==> config.mk <==
export PLATFORM = ihp-sg13g2
export DESIGN_NAME = hazard_ctrl_unit
export DESIGN_NICKNAME = d
export VERILOG_FILES = /design/src/rtl/hazard_ctrl_unit.sv
export SDC_FILE = /design/constraint.sdc
export NUM_CORES = 1
export LEC_CHECK = 0
export ABC_AREA = 1
export BUFFER_PORTS_ARGS = -buffer_cell sg13g2_buf_4
export CORE_AREA = 20 20 83 86
export CTS_CLUSTER_DIAMETER = 200
export DETAILED_ROUTE_END_ITERATION = 16
export DIE_AREA = 0 0 103 106
export PLACE_DENSITY = 0.77
export SLEW_MARGIN = 30
export SYNTH_ARGS = -nofsm -noshare
export SYNTH_HDL_FRONTEND = slang
export SYNTH_SLANG_ARGS = --single-unit
==> constraint.sdc <==
create_clock -name clk -period 0.8 [get_ports clk]
set_input_delay 0.08 -clock clk [delete_from_list [all_inputs] [get_ports clk]]
set_output_delay 0.08 -clock clk [all_outputs]
set_load 0.05 [all_outputs]
==> src/rtl/hazard_ctrl_unit.sv <==
// Hazard control for the 5-stage RV32 pipeline: forwarding, load-use stall, control flush and MUL/DIV stall sequencing.
// Outputs are combinational from inputs and FSM state; HAZARD_PERF_CNT_EN adds saturating StallCnt/FlushCnt counters.
module hazard_ctrl_unit #(
    parameter int REG_AW = 5,
    parameter int MC_LAT = 4,
    parameter int CNT_W  = 16
) (
    input  logic              clk,
    input  logic              rst,
    input  logic [REG_AW-1:0] RS1_D,
    input  logic [REG_AW-1:0] RS2_D,
    input  logic [REG_AW-1:0] RS1_E,
    input  logic [REG_AW-1:0] RS2_E,
    input  logic [REG_AW-1:0] Rd_E,
    input  logic              Load_E,
    input  logic              MultiCyc_E,
    input  logic              PCSrc_E,
    input  logic              RegWrite_M,
    input  logic              RegWrite_W,
    input  logic [REG_AW-1:0] Rd_M,
    input  logic [REG_AW-1:0] Rd_W,
    output logic [1:0]        ForwardAE,
    output logic [1:0]        ForwardBE,
    output logic              Stall_F,
    output logic              Stall_D,
    output logic              Stall_E,
    output logic              Flush_D,
    output logic              Flush_E,
    output logic              Flush_M,
    output logic              MC_Busy,
    output logic              MC_Done
`ifdef HAZARD_PERF_CNT_EN
    ,
    output logic [CNT_W-1:0]  StallCnt,
    output logic [CNT_W-1:0]  FlushCnt
`endif
);

    typedef enum logic [1:0] {IDLE, BUSY, DONE} mc_state_e;

    localparam int               CTR_W    = 4;
    localparam bit               MC_EN    = (MC_LAT > 1);
    localparam logic [CTR_W-1:0] CTR_LOAD = MC_EN ? CTR_W'(MC_LAT - 2) : '0;

    mc_state_e        state_q, state_d;
    logic [CTR_W-1:0] ctr_q, ctr_d;

    logic busy;
    logic load_use;

    // Memory stage wins over Writeback since it holds the younger result; x0 is never forwarded.
    function automatic logic [1:0] fwd_sel(
        input logic [REG_AW-1:0] rs,
        input logic              we_m,
        input logic [REG_AW-1:0] rd_m,
        input logic              we_w,
        input logic [REG_AW-1:0] rd_w
    );
        logic [1:0] sel;
        sel = 2'b00;
        if (we_m && (rd_m != '0) && (rd_m == rs)) begin
            sel = 2'b10;
        end else if (we_w && (rd_w != '0) && (rd_w == rs)) begin
            sel = 2'b01;
        end
        return sel;
    endfunction

    always_comb begin
        state_d = state_q;
        ctr_d   = ctr_q;
        case (state_q)
            IDLE: begin
                if (MultiCyc_E && MC_EN) begin
                    state_d = BUSY;
                    ctr_d   = CTR_LOAD;
                end
            end
            BUSY: begin
                if (ctr_q == '0) begin
                    state_d = DONE;
                end else begin
                    ctr_d = ctr_q - 1'b1;
                end
            end
            DONE:    state_d = IDLE;
            default: state_d = IDLE;
        endcase
    end

    always_ff @(posedge clk or negedge rst) begin
        if (!rst) begin
            state_q <= IDLE;
            ctr_q   <= '0;
        end else begin
            state_q <= state_d;
            ctr_q   <= ctr_d;
        end
    end

    // Everything is qualified by rst so the unit is quiet while reset is held.
    always_comb begin
        busy     = (state_q == BUSY);
        load_use = Load_E && (Rd_E != '0) && ((Rd_E == RS1_D) || (Rd_E == RS2_D));

        ForwardAE = rst ? fwd_sel(RS1_E, RegWrite_M, Rd_M, RegWrite_W, Rd_W) : 2'b00;
        ForwardBE = rst ? fwd_sel(RS2_E, RegWrite_M, Rd_M, RegWrite_W, Rd_W) : 2'b00;

        // A taken branch squashes Decode, so a coincident load-use needs no stall.
        Stall_F = rst && (busy || (load_use && !PCSrc_E));
        Stall_D = Stall_F;
        Stall_E = rst && busy;
        Flush_D = rst && !busy && PCSrc_E;
        Flush_E = rst && !busy && (PCSrc_E || load_use);
        Flush_M = rst && busy;
        MC_Busy = rst && busy;
        MC_Done = rst && (MC_EN ? (state_q == DONE) : MultiCyc_E);
    end

`ifdef HAZARD_PERF_CNT_EN
    logic [CNT_W-1:0] stall_cnt_q, stall_cnt_d;
    logic [CNT_W-1:0] flush_cnt_q, flush_cnt_d;

    always_comb begin
        stall_cnt_d = stall_cnt_q;
        flush_cnt_d = flush_cnt_q;
        if (Stall_D && (stall_cnt_q != '1)) begin
            stall_cnt_d = stall_cnt_q + 1'b1;
        end
        if ((Flush_D || Flush_E) && (flush_cnt_q != '1)) begin
            flush_cnt_d = flush_cnt_q + 1'b1;
        end
    end

    always_ff @(posedge clk or negedge rst) begin
        if (!rst) begin
            stall_cnt_q <= '0;
            flush_cnt_q <= '0;
        end else begin
            stall_cnt_q <= stall_cnt_d;
            flush_cnt_q <= flush_cnt_d;
        end
    end

    assign StallCnt = stall_cnt_q;
    assign FlushCnt = flush_cnt_q;
`endif

endmodule

Word-level counts from Yosys, hierarchy flattened
Cells that the tools add are included.

Equal/unequal tests: 11. Multiplexer cells: 12. Add/subtract/negate cells: 1. Reduce and logical (&&, ||, !) cells: 28.

Operators with widths (number): $eq A5 B5 Y1 (6); $logic_and A1 B1 Y1 (15); $reduce_bool A5 Y1 (3); $mux W2 (6); $mux W4 (2); $pmux W4 S2 (1); $logic_not A4 Y1 (1); $ne A2 B2 Y1 const B (2); $pmux W2 S2 (1); $sub A4 B1 Y4 const B (1); $logic_or A1 B1 Y1 (3); $reduce_and A3 Y1 (1); $eq A2 B1 Y1 const B (1); $eq A2 B2 Y1 const B (1); $logic_not A1 Y1 (2); $logic_not A2 Y1 (1); $mux W1 (2); $ne A2 B1 Y1 const B (1); $reduce_and A2 Y1 (1); $reduce_bool A2 Y1 (1).

Register bits after elaboration: 6. Output and inout port bits: 12. Input bits: 42. Logic and storage cells: 54.

Longest topological paths before layout
Gate-level depths: netlist of run 1.

Word-level depth: 6. Gate-level depth with buffers: 8. Depth with buffers taken out: 7.

Worst setup path before layout of run 1
No wires, ideal clock.

Path type: reg-to-output. From: register state_q[0]. To: output port Stall_F. Data arrival time: 1.292 ns. Cell stages (with the launch flop): 8. Slack: -0.572 ns. Path buffers: 1. Required time: 0.720 ns. Cell sequence: dfrbpq_1 > inv_4 > nor2_2 > inv_1 > nor2_1 > inv_1 > nand2_1 > buf_1.

Cells in the longest elaborated chain, start to end: 3.

RTL lines: from (decl) (RTL line 45) `mc_state_e state_q, state_d;`; from (signal assigned) (RTL line 96) `state_q <= state_d;`; $eq A2 B1 Y1 (RTL line 103) `busy = (state_q == BUSY);`; $logic_or A1 B1 Y1 (RTL line 110) `Stall_F = rst && (busy || (load_use && !PCSrc_E));`; $logic_and A1 B1 Y1 (RTL line 110); to (decl) (RTL line 24) `output logic Stall_F,`.

No other way between the ends.

Worst setup path in the final report of run 1
From: register ctr_q[1]. To: register ctr_q[2].

Cells in the longest elaborated chain, start to end: 3. Elaborated cells between the ends (all ways): 6. Classes of those cells: 1 x add/sub; 1 x eq/ne; 2 x mux; 2 x reduce/logical.

RTL lines: from (decl) (RTL line 46) `logic [CTR_W-1:0] ctr_q, ctr_d;`; from (signal assigned) (RTL line 97) `ctr_q <= ctr_d;`; $sub A4 B1 Y4 / $logic_not A4 Y1 (equally long branches) (RTL line 83, 80); $mux W4 / $ne A2 B2 Y1 (equally long branches); $pmux W4 S2 / $reduce_and A3 Y1 (equally long branches).

Several ways; a longest one is shown, not always the timed one. The select of a mux whose other input is x is not followed. A chain may end at the register's enable or synchronous reset.

==> flow_summary.toml, run 1 <==
[run_status]
status = "complete, but fails checks"
violations_in_the_final_reports = "negative setup slack"

[floorplan]
die_x_um = 103
well_taps = 0
start_util_pct = 35.6
top_level_ports = 54
floorplan.core_area_mm2 = 0.00377
die_h_um = 106
core.rowCount = 16
die_area_mm2 = 0.0109

[sta]
fanout_violations = 0
finalCritPeriodShare_pct = 112
timing.clock.skew_ns = 0.00720
min_period_ns = 0.897
finalSetupTns_ns = -0.708
relSlewSlack_pct = 92.8
whs_ns = 0.275
grt_setup_unrepaired = "true"
final_hold_violation_count = 0
clock.fmax_ghz = 1.11
finalMaxSlewViolations = 0
setup-violations-final = 13
worstMarginPinSlew_ns = 0.181
postLayoutSetupSlackWorst_ns = -0.0973

[setup_path]
critical_path_launch_point_type = "register"
cp_max_fanout = 3
number_of_cells_on_the_worst_reg_to_reg_path = 7
critical_path.startpoint = "ctr_q[1]$_DFFE_PN0P_"
regToRegStartpoint = "ctr_q[1]$_DFFE_PN0P_"
path_class = "register to register"
nature_of_the_critical_path_endpoint = "register"
critical_path_arrival_ns = 0.90
worst_ep_required_time_ns = 0.81

[cts]
cts_root_buf = "buf_2"
clock_sinks = 6
total_cts_buffers = 3
worst_setup_hold_path_clk_slew_ns = 0.05
htreeDepth = 1
ctsHoldBuffers = 0
worst_skew_pair_latency_ns = 0.15
cts_buffer_depth = 2
clock_tree_from_tritoncts = "built"

[grt]
grtUsageTotal_pct = 5.91
antenna_found_initial = 0
via_count_of_the_first_global_routing_pass = 1010
grt_remaining_overflow = 0
largest_net_degree_at_the_start_of_global_routing = 8
first_pass_grt_wire_length_mm = 6.88

[synth]
synth_seq_cells = 6
synth_cell_types = 20
yosysSeqAreaShare_pct = 21.9
synth_fp_nets = 154
synth.avg_cell_area_um2 = 12.0
postSynthCellCount = 112
yosys_warnings = 1
syn_area_mm2 = 0.00134

[detailed_routing]
first_iter_violations = 53
routed_wirelength_mm = 4.73
wl_per_cell_um = 25.7
post_drt_via_cell_ratio = 5.08
ant_nets = 0
num_vias = 934
remaining_drc_errors = 0
first_pass_iters = 4

[layout]
antennaDiodeCount = 0
layout-drive-gt1-share_pct = 48.9
layout.cells.most_common = "buf_4"
syn_to_layout_area_delta_pct = 95.8
number_of_nets_at_the_end_of_the_flow = 227
final_cell_mix = "buf_4, buf_8, xnor2_1"
final-instance-count-excl-fill = 184

[place]
pre_cts_slack_ns = -0.0792
dp.final_hpwl_mm = 3.66
globalplace.congestion = 0.575
buffer_ports.inserted = 53
numPlacedInstances = 169

[pwr]
power.density_cell_area_mw_per_mm2 = 824
finalPower_mw = 2.17
p_leak_nw = 101
ir_drop_mv = 2.93

[min_path]
timing.hold.worst_path_depth = 5
worstHoldStart = "MultiCyc_E"
hold_class = "input port to register"

[run]
drv_cap = 0
sequential cells by signal, summed over array words and instances, names as in the netlist:
register / flops
ctr_q: 4
state_q: 2
cell families (layout without fill, tap and decap cells):
| family | after synthesis | after routing | share of synthesized area (%) |
|---|---|---|---|
| and+or+nand+nor | 53 | 53 | 33.4 |
| xor gates and xnor gates | 30 | 30 | 32.4 |
| buffers and inverters | 15 | 87 | 6.89 |
| AOI/OAI and AO/OA | 8 | 8 | 5.41 |
| DFF | 6 | 6 | 21.9 |
final cells by class:
class / count / area (µm²)
clock buffers: 4 / 34.5
fillers: 189 / 1140
inverters: 12 / 74.4
flip-flops and latches: 6 / 298
repair buffers: 71 / 1180
multi-input cells: 91 / 1040
cells in the mapped netlist (all sizes together):
| master | instances | share of area, % |
|---|---|---|
| inv | 12 | 5.3 |
| buf | 3 | 1.6 |
| o21ai | 4 | 2.7 |
| nand4 | 1 | 0.81 |
| a21oi | 4 | 2.7 |
| xor2 | 11 | 12 |
| nand3 | 6 | 4.1 |
| xnor2 | 19 | 21 |
| and2 | 1 | 0.68 |
| nor2 | 15 | 8.4 |
| nand3b | 1 | 0.95 |
| nand2 | 18 | 11 |
| nand2b | 1 | 0.68 |
| nor3 | 9 | 6.6 |
| nor2b | 1 | 0.68 |
| dfrbpq | 6 | 22 |
report_power, final:
group	total, mW	switching [mW]	internal (mW)
Clock	0.160	0.0719	0.0877
Combinational	1.39	0.724	0.664
Sequential	0.618	0.0449	0.573
Total	2.17	0.841	1.32
repair_timing:
action | 4_1_cts | 5_1_grt
setup buffers | 12 | 3
gates resized for setup | 23 | 24
pin swaps | 21 | 17
cloned | 0 | 0
endpoints found under the setup margin | 11 | 17
layer usage:
metal | share of wire, % | global-route usage, % | vias to the layer above | wire length [µm]
Metal5 | 0 | 0 | - | 0
Metal4 | 3.1 | 0.322 | 0 | 146
Metal3 | 37 | 7.97 | 24 | 1770
Metal2 | 59 | 16.8 | 409 | 2810
Metal1 | - | - | 501 | -
stage by stage:
stage / util (%) / instance area [µm²]
finish: 69.7 / 2630
global route: 69.7 / 2630
CTS: 65.2 / 2460
global placement: 57.1 / 2150
floorplan: - / 1370
detailed placement: 57.1 / 2150
final timing paths:
check                      slack [ns]                   end
max                              -0.1  ctr_q[2]$_DFFE_PN0P_
min                              0.27  ctr_q[0]$_DFFE_PN0P_
max reg2reg                      -0.1  ctr_q[2]$_DFFE_PN0P_
min reg2reg                      0.30  ctr_q[3]$_DFFE_PN0P_
max in group asynchronous        0.45  ctr_q[2]$_DFFE_PN0P_
min in group asynchronous        0.32  ctr_q[1]$_DFFE_PN0P_
critical path: stages (launching register included):
cell      delay [ns]
dfrbpq_2        0.19
nor3_2          0.12
nand2_2         0.08
nand2_2         0.06
nand2_2         0.06
o21ai_1         0.07
nand2_1         0.11
o21ai_1         0.07
No activity file was read; power rests on OpenSTA's default activity.
==> run 2: changes to the inputs <==
--- a/config.mk
+++ b/config.mk
@@ -5,13 +5,13 @@
 export SDC_FILE = /design/constraint.sdc
 export NUM_CORES = 1
 export LEC_CHECK = 0
-export ABC_AREA = 1
+export ABC_AREA = 0
 export BUFFER_PORTS_ARGS = -buffer_cell sg13g2_buf_4
 export CORE_AREA = 20 20 83 86
 export CTS_CLUSTER_DIAMETER = 200
 export DETAILED_ROUTE_END_ITERATION = 16
 export DIE_AREA = 0 0 103 106
-export PLACE_DENSITY = 0.77
+export PLACE_DENSITY = 0.75
 export SLEW_MARGIN = 30
 export SYNTH_ARGS = -nofsm -noshare
 export SYNTH_HDL_FRONTEND = slang
==> run 2 against run 1 <==
Final cell count fell by 2.2%. The run still ends with negative setup slack unresolved. Sequential power shrank 3%. Clock skew down 0.0044 ns. Critical path depth unchanged. Highest routed layer unchanged. Synthesized cell count down 13%. Maximum frequency fell by 4.3%. Final area decreased by 2.5%. Sequential share of layout area is 0.29 points higher. First-iteration DRC count down 11%. Sequential cell count unchanged. Area after synthesis shrank 4.1%. Clock power grew 6%. Largest power group unchanged.
==> flow_summary.toml, run 2 <==
[run_status]
status = "complete, but fails checks"
violations_in_the_final_reports = "negative setup slack"

[layout]
antennaDiodeCount = 0
largest_register_ff_count = 4
layout.cells.most_common = "buf_4"
final-instance-count-excl-fill = 180
regMostFlops = "ctr_q"
layout-drive-gt1-share_pct = 42.2
biggest_registers_after_layout = "ctr_q (4), state_q (2)"
layout.core_utilization_pct = 67.9
syn_to_layout_area_delta_pct = 99.0
final_cell_mix = "buf_4, buf_1, xor2_1"
number_of_nets_at_the_end_of_the_flow = 223

[pwr]
ir_drop_mv = 8.94
finalPower_mw = 2.26
p_leak_nw = 102
power.density_cell_area_mw_per_mm2 = 882

[synth]
synth_common_cells = "xor2_1, o21ai_1, xnor2_1, nor3_1, inv_1"
syn_area_mm2 = 0.00129
synth.top_cells.by_area = "dfrbpq_1, xor2_1, xnor2_1"
synth.avg_cell_area_um2 = 13.3
yosysSeqAreaShare_pct = 22.8
leading_cell_type_by_number_of_instances_after_synthesis = "xor2_1"
postSynthCellCount = 97
synth_fp_nets = 139
post-synth-top-area-cell = "dfrbpq_1"
yosysTopAreaCellShare_pct = 22.8
synth_seq_cells = 6
yosys_warnings = 1
yosys_most_used_dff = "dfrbpq_1"
synth_cell_types = 21

[grt]
metal4_use_gr_pct = 0
first_pass_grt_wire_length_mm = 7.11
antenna_found_initial = 0
via_count_of_the_first_global_routing_pass = 1036
largest_net_degree_at_the_start_of_global_routing = 8
globalRoute.busiestLayer = "Metal2"
metal3_usage_pct = 8.13
use_metal2_pct = 17.6
grt_remaining_overflow = 0
grtUsageTotal_pct = 6.06

[floorplan]
top_level_ports = 54
core.rowCount = 16
start_util_pct = 34.1
well_taps = 0
die_h_um = 106
die_area_mm2 = 0.0109
die_x_um = 103
floorplan.core_area_mm2 = 0.00377

[cts]
cts_root_buf = "buf_2"
worst_setup_hold_path_clk_slew_ns = 0.05
ctsHoldBuffers = 0
worst_skew_pair_latency_ns = 0.15
cts_buffer_depth = 2
htreeDepth = 1
clock_sinks = 6
clock_tree_from_tritoncts = "built"
total_cts_buffers = 3

[sta]
whs_ns = 0.221
finalMaxSlewViolations = 0
fanout_violations = 0
clock.fmax_ghz = 1.07
final_hold_violation_count = 0
setup-violations-final = 11
finalCritPeriodShare_pct = 117
postLayoutSetupSlackWorst_ns = -0.138
worstMarginPinSlew_ns = 0.220
timing.clock.skew_ns = 0.00276
min_period_ns = 0.938
relSlewSlack_pct = 91.2
grt_setup_unrepaired = "true"

[setup_path]
critical_path_launch_point_type = "input port"
cp_max_fanout = 3
critical_path_arrival_ns = 0.86
path_class = "input port to output port"
worst_ep_required_time_ns = 0.72
nature_of_the_critical_path_endpoint = "output port"

[place]
numPlacedInstances = 168
dp.final_hpwl_mm = 3.92
buffer_ports.inserted = 53
globalplace.congestion = 0.592

[detailed_routing]
wl_per_cell_um = 26.0
num_vias = 952
post_drt_via_cell_ratio = 5.29
routed_wirelength_mm = 4.68
ant_nets = 0
first_pass_iters = 4
first_iter_violations = 47
remaining_drc_errors = 0

[min_path]
hold_class = "input port to async pin"

[run]
drv_cap = 0
[run 2: cell types whose count changed after synthesis, moves of 2 or more]
cell and delta:
or4_1 +2, nand2_1 -13, a21oi_1 -2, o21ai_1 +6
nor4_1 +4, nand2_2 -3, xor2_1 +9, nor2_1 -11
or3_1 +3, and2_1 +2, inv_1 -4, a22oi_1 +2
xnor2_1 -9
[run 2: what timing repair did]
item	4_1_cts	5_1_grt
setup endpoints to repair	12	16
pin swaps	4	8
setup buffers	5	3
gates resized for setup	14	16
[run 2: routing by layer]
metal / vias to the layer above / wire, µm / part of all wire [%]
Metal1: 502 / - / -
Metal2: 440 / 2900 / 62
Metal3: 10 / 1750 / 37
Metal4: 0 / 34 / 0.73
Metal5: - / 0 / 0
[run 2: cell type report]
type | count | area [µm²]
Clock buffer | 4 | 34.5
Fill cell | 195 | 1210
Inverter | 7 | 56.2
Multi-Input combinational cell | 81 | 996
Sequential cell | 6 | 298
Timing Repair Buffer | 82 | 1180
[run 2: worst max-delay path, cell delays in order]
cell	delay, ns
buf_4	0.06
or4_1	0.20
o21ai_1	0.15
buf_1	0.11
or3_1	0.08
o21ai_1	0.06
buf_4	0.12
[run 2: metrics by stage]
step / setup slack (ns) / cell area (µm²) / setup TNS (ns)
4_1_cts: -0.144 / 2400 / -0.945
3_5_place_dp: -0.148 / 2220 / -0.791
5_1_grt: -0.184 / 2560 / -1.76
6_report: -0.138 / 2560 / -1.08
3_3_place_gp: -0.115 / 2220 / -0.604
2_1_floorplan: -0.357 / 1330 / -0.606
[run 2: path summary, 6_finish.rpt]
kind / slack, ns / cells past startpoint / from / endpoint
hold reg to reg: 0.31 / 2 / ctr_q[3]$_DFFE_PN0P_ / ctr_q[3]$_DFFE_PN0P_
min in group clk: 0.25 / 3 / MultiCyc_E / state_q[0]$_DFFE_PN0P_
max in group asynchronous: 0.45 / 2 / rst / ctr_q[0]$_DFFE_PN0P_
setup reg to reg: 0 / 5 / state_q[0]$_DFFE_PN0P_ / ctr_q[2]$_DFFE_PN0P_
hold / removal: 0.22 / 2 / rst / ctr_q[2]$_DFFE_PN0P_
setup / recovery: -0.14 / 7 / Rd_E[2] / Flush_E
[run 2: logic make-up after synthesis]
family          share of synthesized area (%)
xor+xnor                                 33.8
compound gates                           11.1
simple gates                             26.2
mux                                      1.41
flops                                    22.8
buf+inv                                  4.65
[run 2: report_power, final]
part | switching, mW | internal [mW]
registers | 0.0460 | 0.555
clock network | 0.0809 | 0.0879
logic | 0.698 | 0.792
total | 0.825 | 1.44
==> run 3: changes to the inputs <==
--- a/config.mk
+++ b/config.mk
@@ -12,6 +12,7 @@
 export DETAILED_ROUTE_END_ITERATION = 16
 export DIE_AREA = 0 0 103 106
 export PLACE_DENSITY = 0.75
+export SKIP_LAST_GASP = 1
 export SLEW_MARGIN = 30
 export SYNTH_ARGS = -nofsm -noshare
 export SYNTH_HDL_FRONTEND = slang
==> run 3 against run 2 <==
The run still ends with negative setup slack unresolved. First-iteration DRC count decreased by 17%. Wire length is 0.79% higher. Maximum frequency fell by 0.13%. Clock-buffer cell count stayed put. Sequential power barely moved. Critical path type unchanged.
==> flow_summary.toml, run 3 (synthesis results as in run 2) <==
[run_status]
status = "complete, but fails checks"
violations_in_the_final_reports = "negative setup slack"

[layout]
largest_register_ff_count = 4
layout.cells.most_common = "buf_4"
layout-drive-gt1-share_pct = 42.2
biggest_registers_after_layout = "ctr_q (4), state_q (2)"
final_cell_mix = "buf_4, buf_1, xor2_1"
number_of_nets_at_the_end_of_the_flow = 223
antennaDiodeCount = 0
fill_cells = 197
syn_to_layout_area_delta_pct = 99.0
regMostFlops = "ctr_q"

[setup_path]
critical_path.n_buffers_inverters = 3
critical-path-slowest-cell = "or4_1"
path_class = "input port to output port"
worst_path_largest_cell_delay_ns = 0.20
crit_chain = "buf_4 -> or4_1 -> o21ai_1 -> nor4_1 -> buf_1 -> nor3_2 -> buf_8"
regToRegStartpoint = "state_q[0]$_DFFE_PN0P_"
critical_path_launch_point_type = "input port"
critical_path_arrival_ns = 0.86
timing.reg2reg.setup_slack_ns = 0
crit_family = "simple AND/OR/NAND/NOR gates"
nature_of_the_critical_path_endpoint = "output port"
worst_ep_required_time_ns = 0.72
cp_max_fanout = 3
number_of_cells_on_the_worst_reg_to_reg_path = 5
worst_r2r_endpoint = "ctr_q[2]$_DFFE_PN0P_"

[cts]
total_cts_buffers = 3
htreeDepth = 1
cts_buffer_depth = 2
clock_tree_from_tritoncts = "built"
clock_sinks = 6
worst_skew_pair_latency_ns = 0.15
cts_root_buf = "buf_2"
ctsHoldBuffers = 0
worst_setup_hold_path_clk_slew_ns = 0.05

[detailed_routing]
routed_wirelength_mm = 4.72
dr_wl_metal4_um = 36
first_pass_iters = 4
drt-metal2-wl_mm = 2.96
first_iter_violations = 39
ant_nets = 0
wl_per_cell_um = 26.2
metal3_wirelength_mm = 1.72
post_drt_via_cell_ratio = 5.26
remaining_drc_errors = 0
num_vias = 947

[floorplan]
die_x_um = 103
well_taps = 0
die_area_mm2 = 0.0109
floorplan.core_area_mm2 = 0.00377
core.rowCount = 16
start_util_pct = 34.1
top_level_ports = 54
die_h_um = 106

[sta]
grt_setup_unrepaired = "true"
min_period_ns = 0.939
finalMaxSlewViolations = 0
fanout_violations = 0
finalSetupTns_ns = -1.11
finalCritPeriodShare_pct = 117
final_hold_violation_count = 0
timing.clock.skew_ns = 0.00282
setup-violations-final = 11
clock.fmax_ghz = 1.07
postLayoutSetupSlackWorst_ns = -0.139
relSlewSlack_pct = 91.2
worstMarginPinSlew_ns = 0.220

[grt]
antenna_found_initial = 0
grtUsageTotal_pct = 6.05
grt_remaining_overflow = 0
largest_net_degree_at_the_start_of_global_routing = 8
via_count_of_the_first_global_routing_pass = 1038
first_pass_grt_wire_length_mm = 7.11

[pwr]
ir_drop_mv = 10.3
power.density_cell_area_mw_per_mm2 = 882
p_leak_nw = 101

[min_path]
hold_class = "input port to async pin"

[place]
buffer_ports.inserted = 53
globalplace.congestion = 0.592
pre_cts_slack_ns = -0.148
dp.final_hpwl_mm = 3.92

[run]
drv_cap = 0
-- run 3: cell counts in the layout (fill, tap and decap cells not counted) --
Identical to the previous run, type by type.
-- run 3: how the worst max path moves through the flow --
| stage | start | to | slack [ns] | depth (start not counted) |
|---|---|---|---|---|
| floorplan | Rd_E[1] | Stall_F | -0.36 | 5 |
| global placement | Rd_M[0] | ForwardBE[0] | -0.12 | 7 |
| detailed placement | Rd_M[0] | ForwardAE[0] | -0.15 | 7 |
| CTS | Rd_M[0] | ForwardAE[0] | -0.14 | 7 |
| global route | Rd_E[3] | Flush_E | -0.19 | 7 |
| finish | Rd_M[0] | ForwardAE[0] | -0.14 | 7 |
-- run 3: layout make-up --
class                      count  area [µm²]  area share [%]
sequential                     6         298            11.6
inverter                       7        56.2            2.19
timing repair buffer          82        1180            46.0
multi-input combinational     81         996            38.9
clock buffer                   4        34.5            1.34
-- run 3: metrics by stage --
step | power, mW | util [%] | cells | area (µm²) | hold WS (ns)
2_1_floorplan | 1.23 | - | 97 | 1330 | 0.177
3_3_place_gp | 1.62 | 58.8 | 168 | 2220 | 0.284
3_5_place_dp | 1.64 | 58.8 | 168 | 2220 | 0.286
4_1_cts | 1.95 | 63.3 | 177 | 2390 | 0.224
5_1_grt | 2.37 | 67.9 | 180 | 2560 | 0.230
6_report | 2.26 | 67.9 | 180 | 2560 | 0.221
-- run 3: power by group --
part	internal [mW]	switching (mW)
clock network	0.0879	0.0809
logic	0.792	0.698
registers	0.555	0.0460
-- run 3: worst reg2reg max path, stage delays in order (launching register included) --
cell      delay (ns)
dfrbpq_2        0.20
buf_2           0.08
buf_2           0.08
o21ai_1         0.17
a22oi_1         0.12
inv_1           0.04
-- run 3: metal layers --
layer | GRT usage, % | vias to the layer above | part of all wire (%)
Metal3 | 8.13 | 12 | 36
Metal2 | 17.5 | 434 | 63
Metal5 | 0 | - | 0
Metal4 | 0 | 0 | 0.76
Metal1 | - | 501 | -
-- run 3: repair_timing --
| item | 4_1_cts | 5_1_grt |
|---|---|---|
| endpoints found under the setup margin | 12 | 16 |
| setup buffers | 5 | 3 |
| resized for setup | 13 | 17 |
| pin swaps | 4 | 8 |
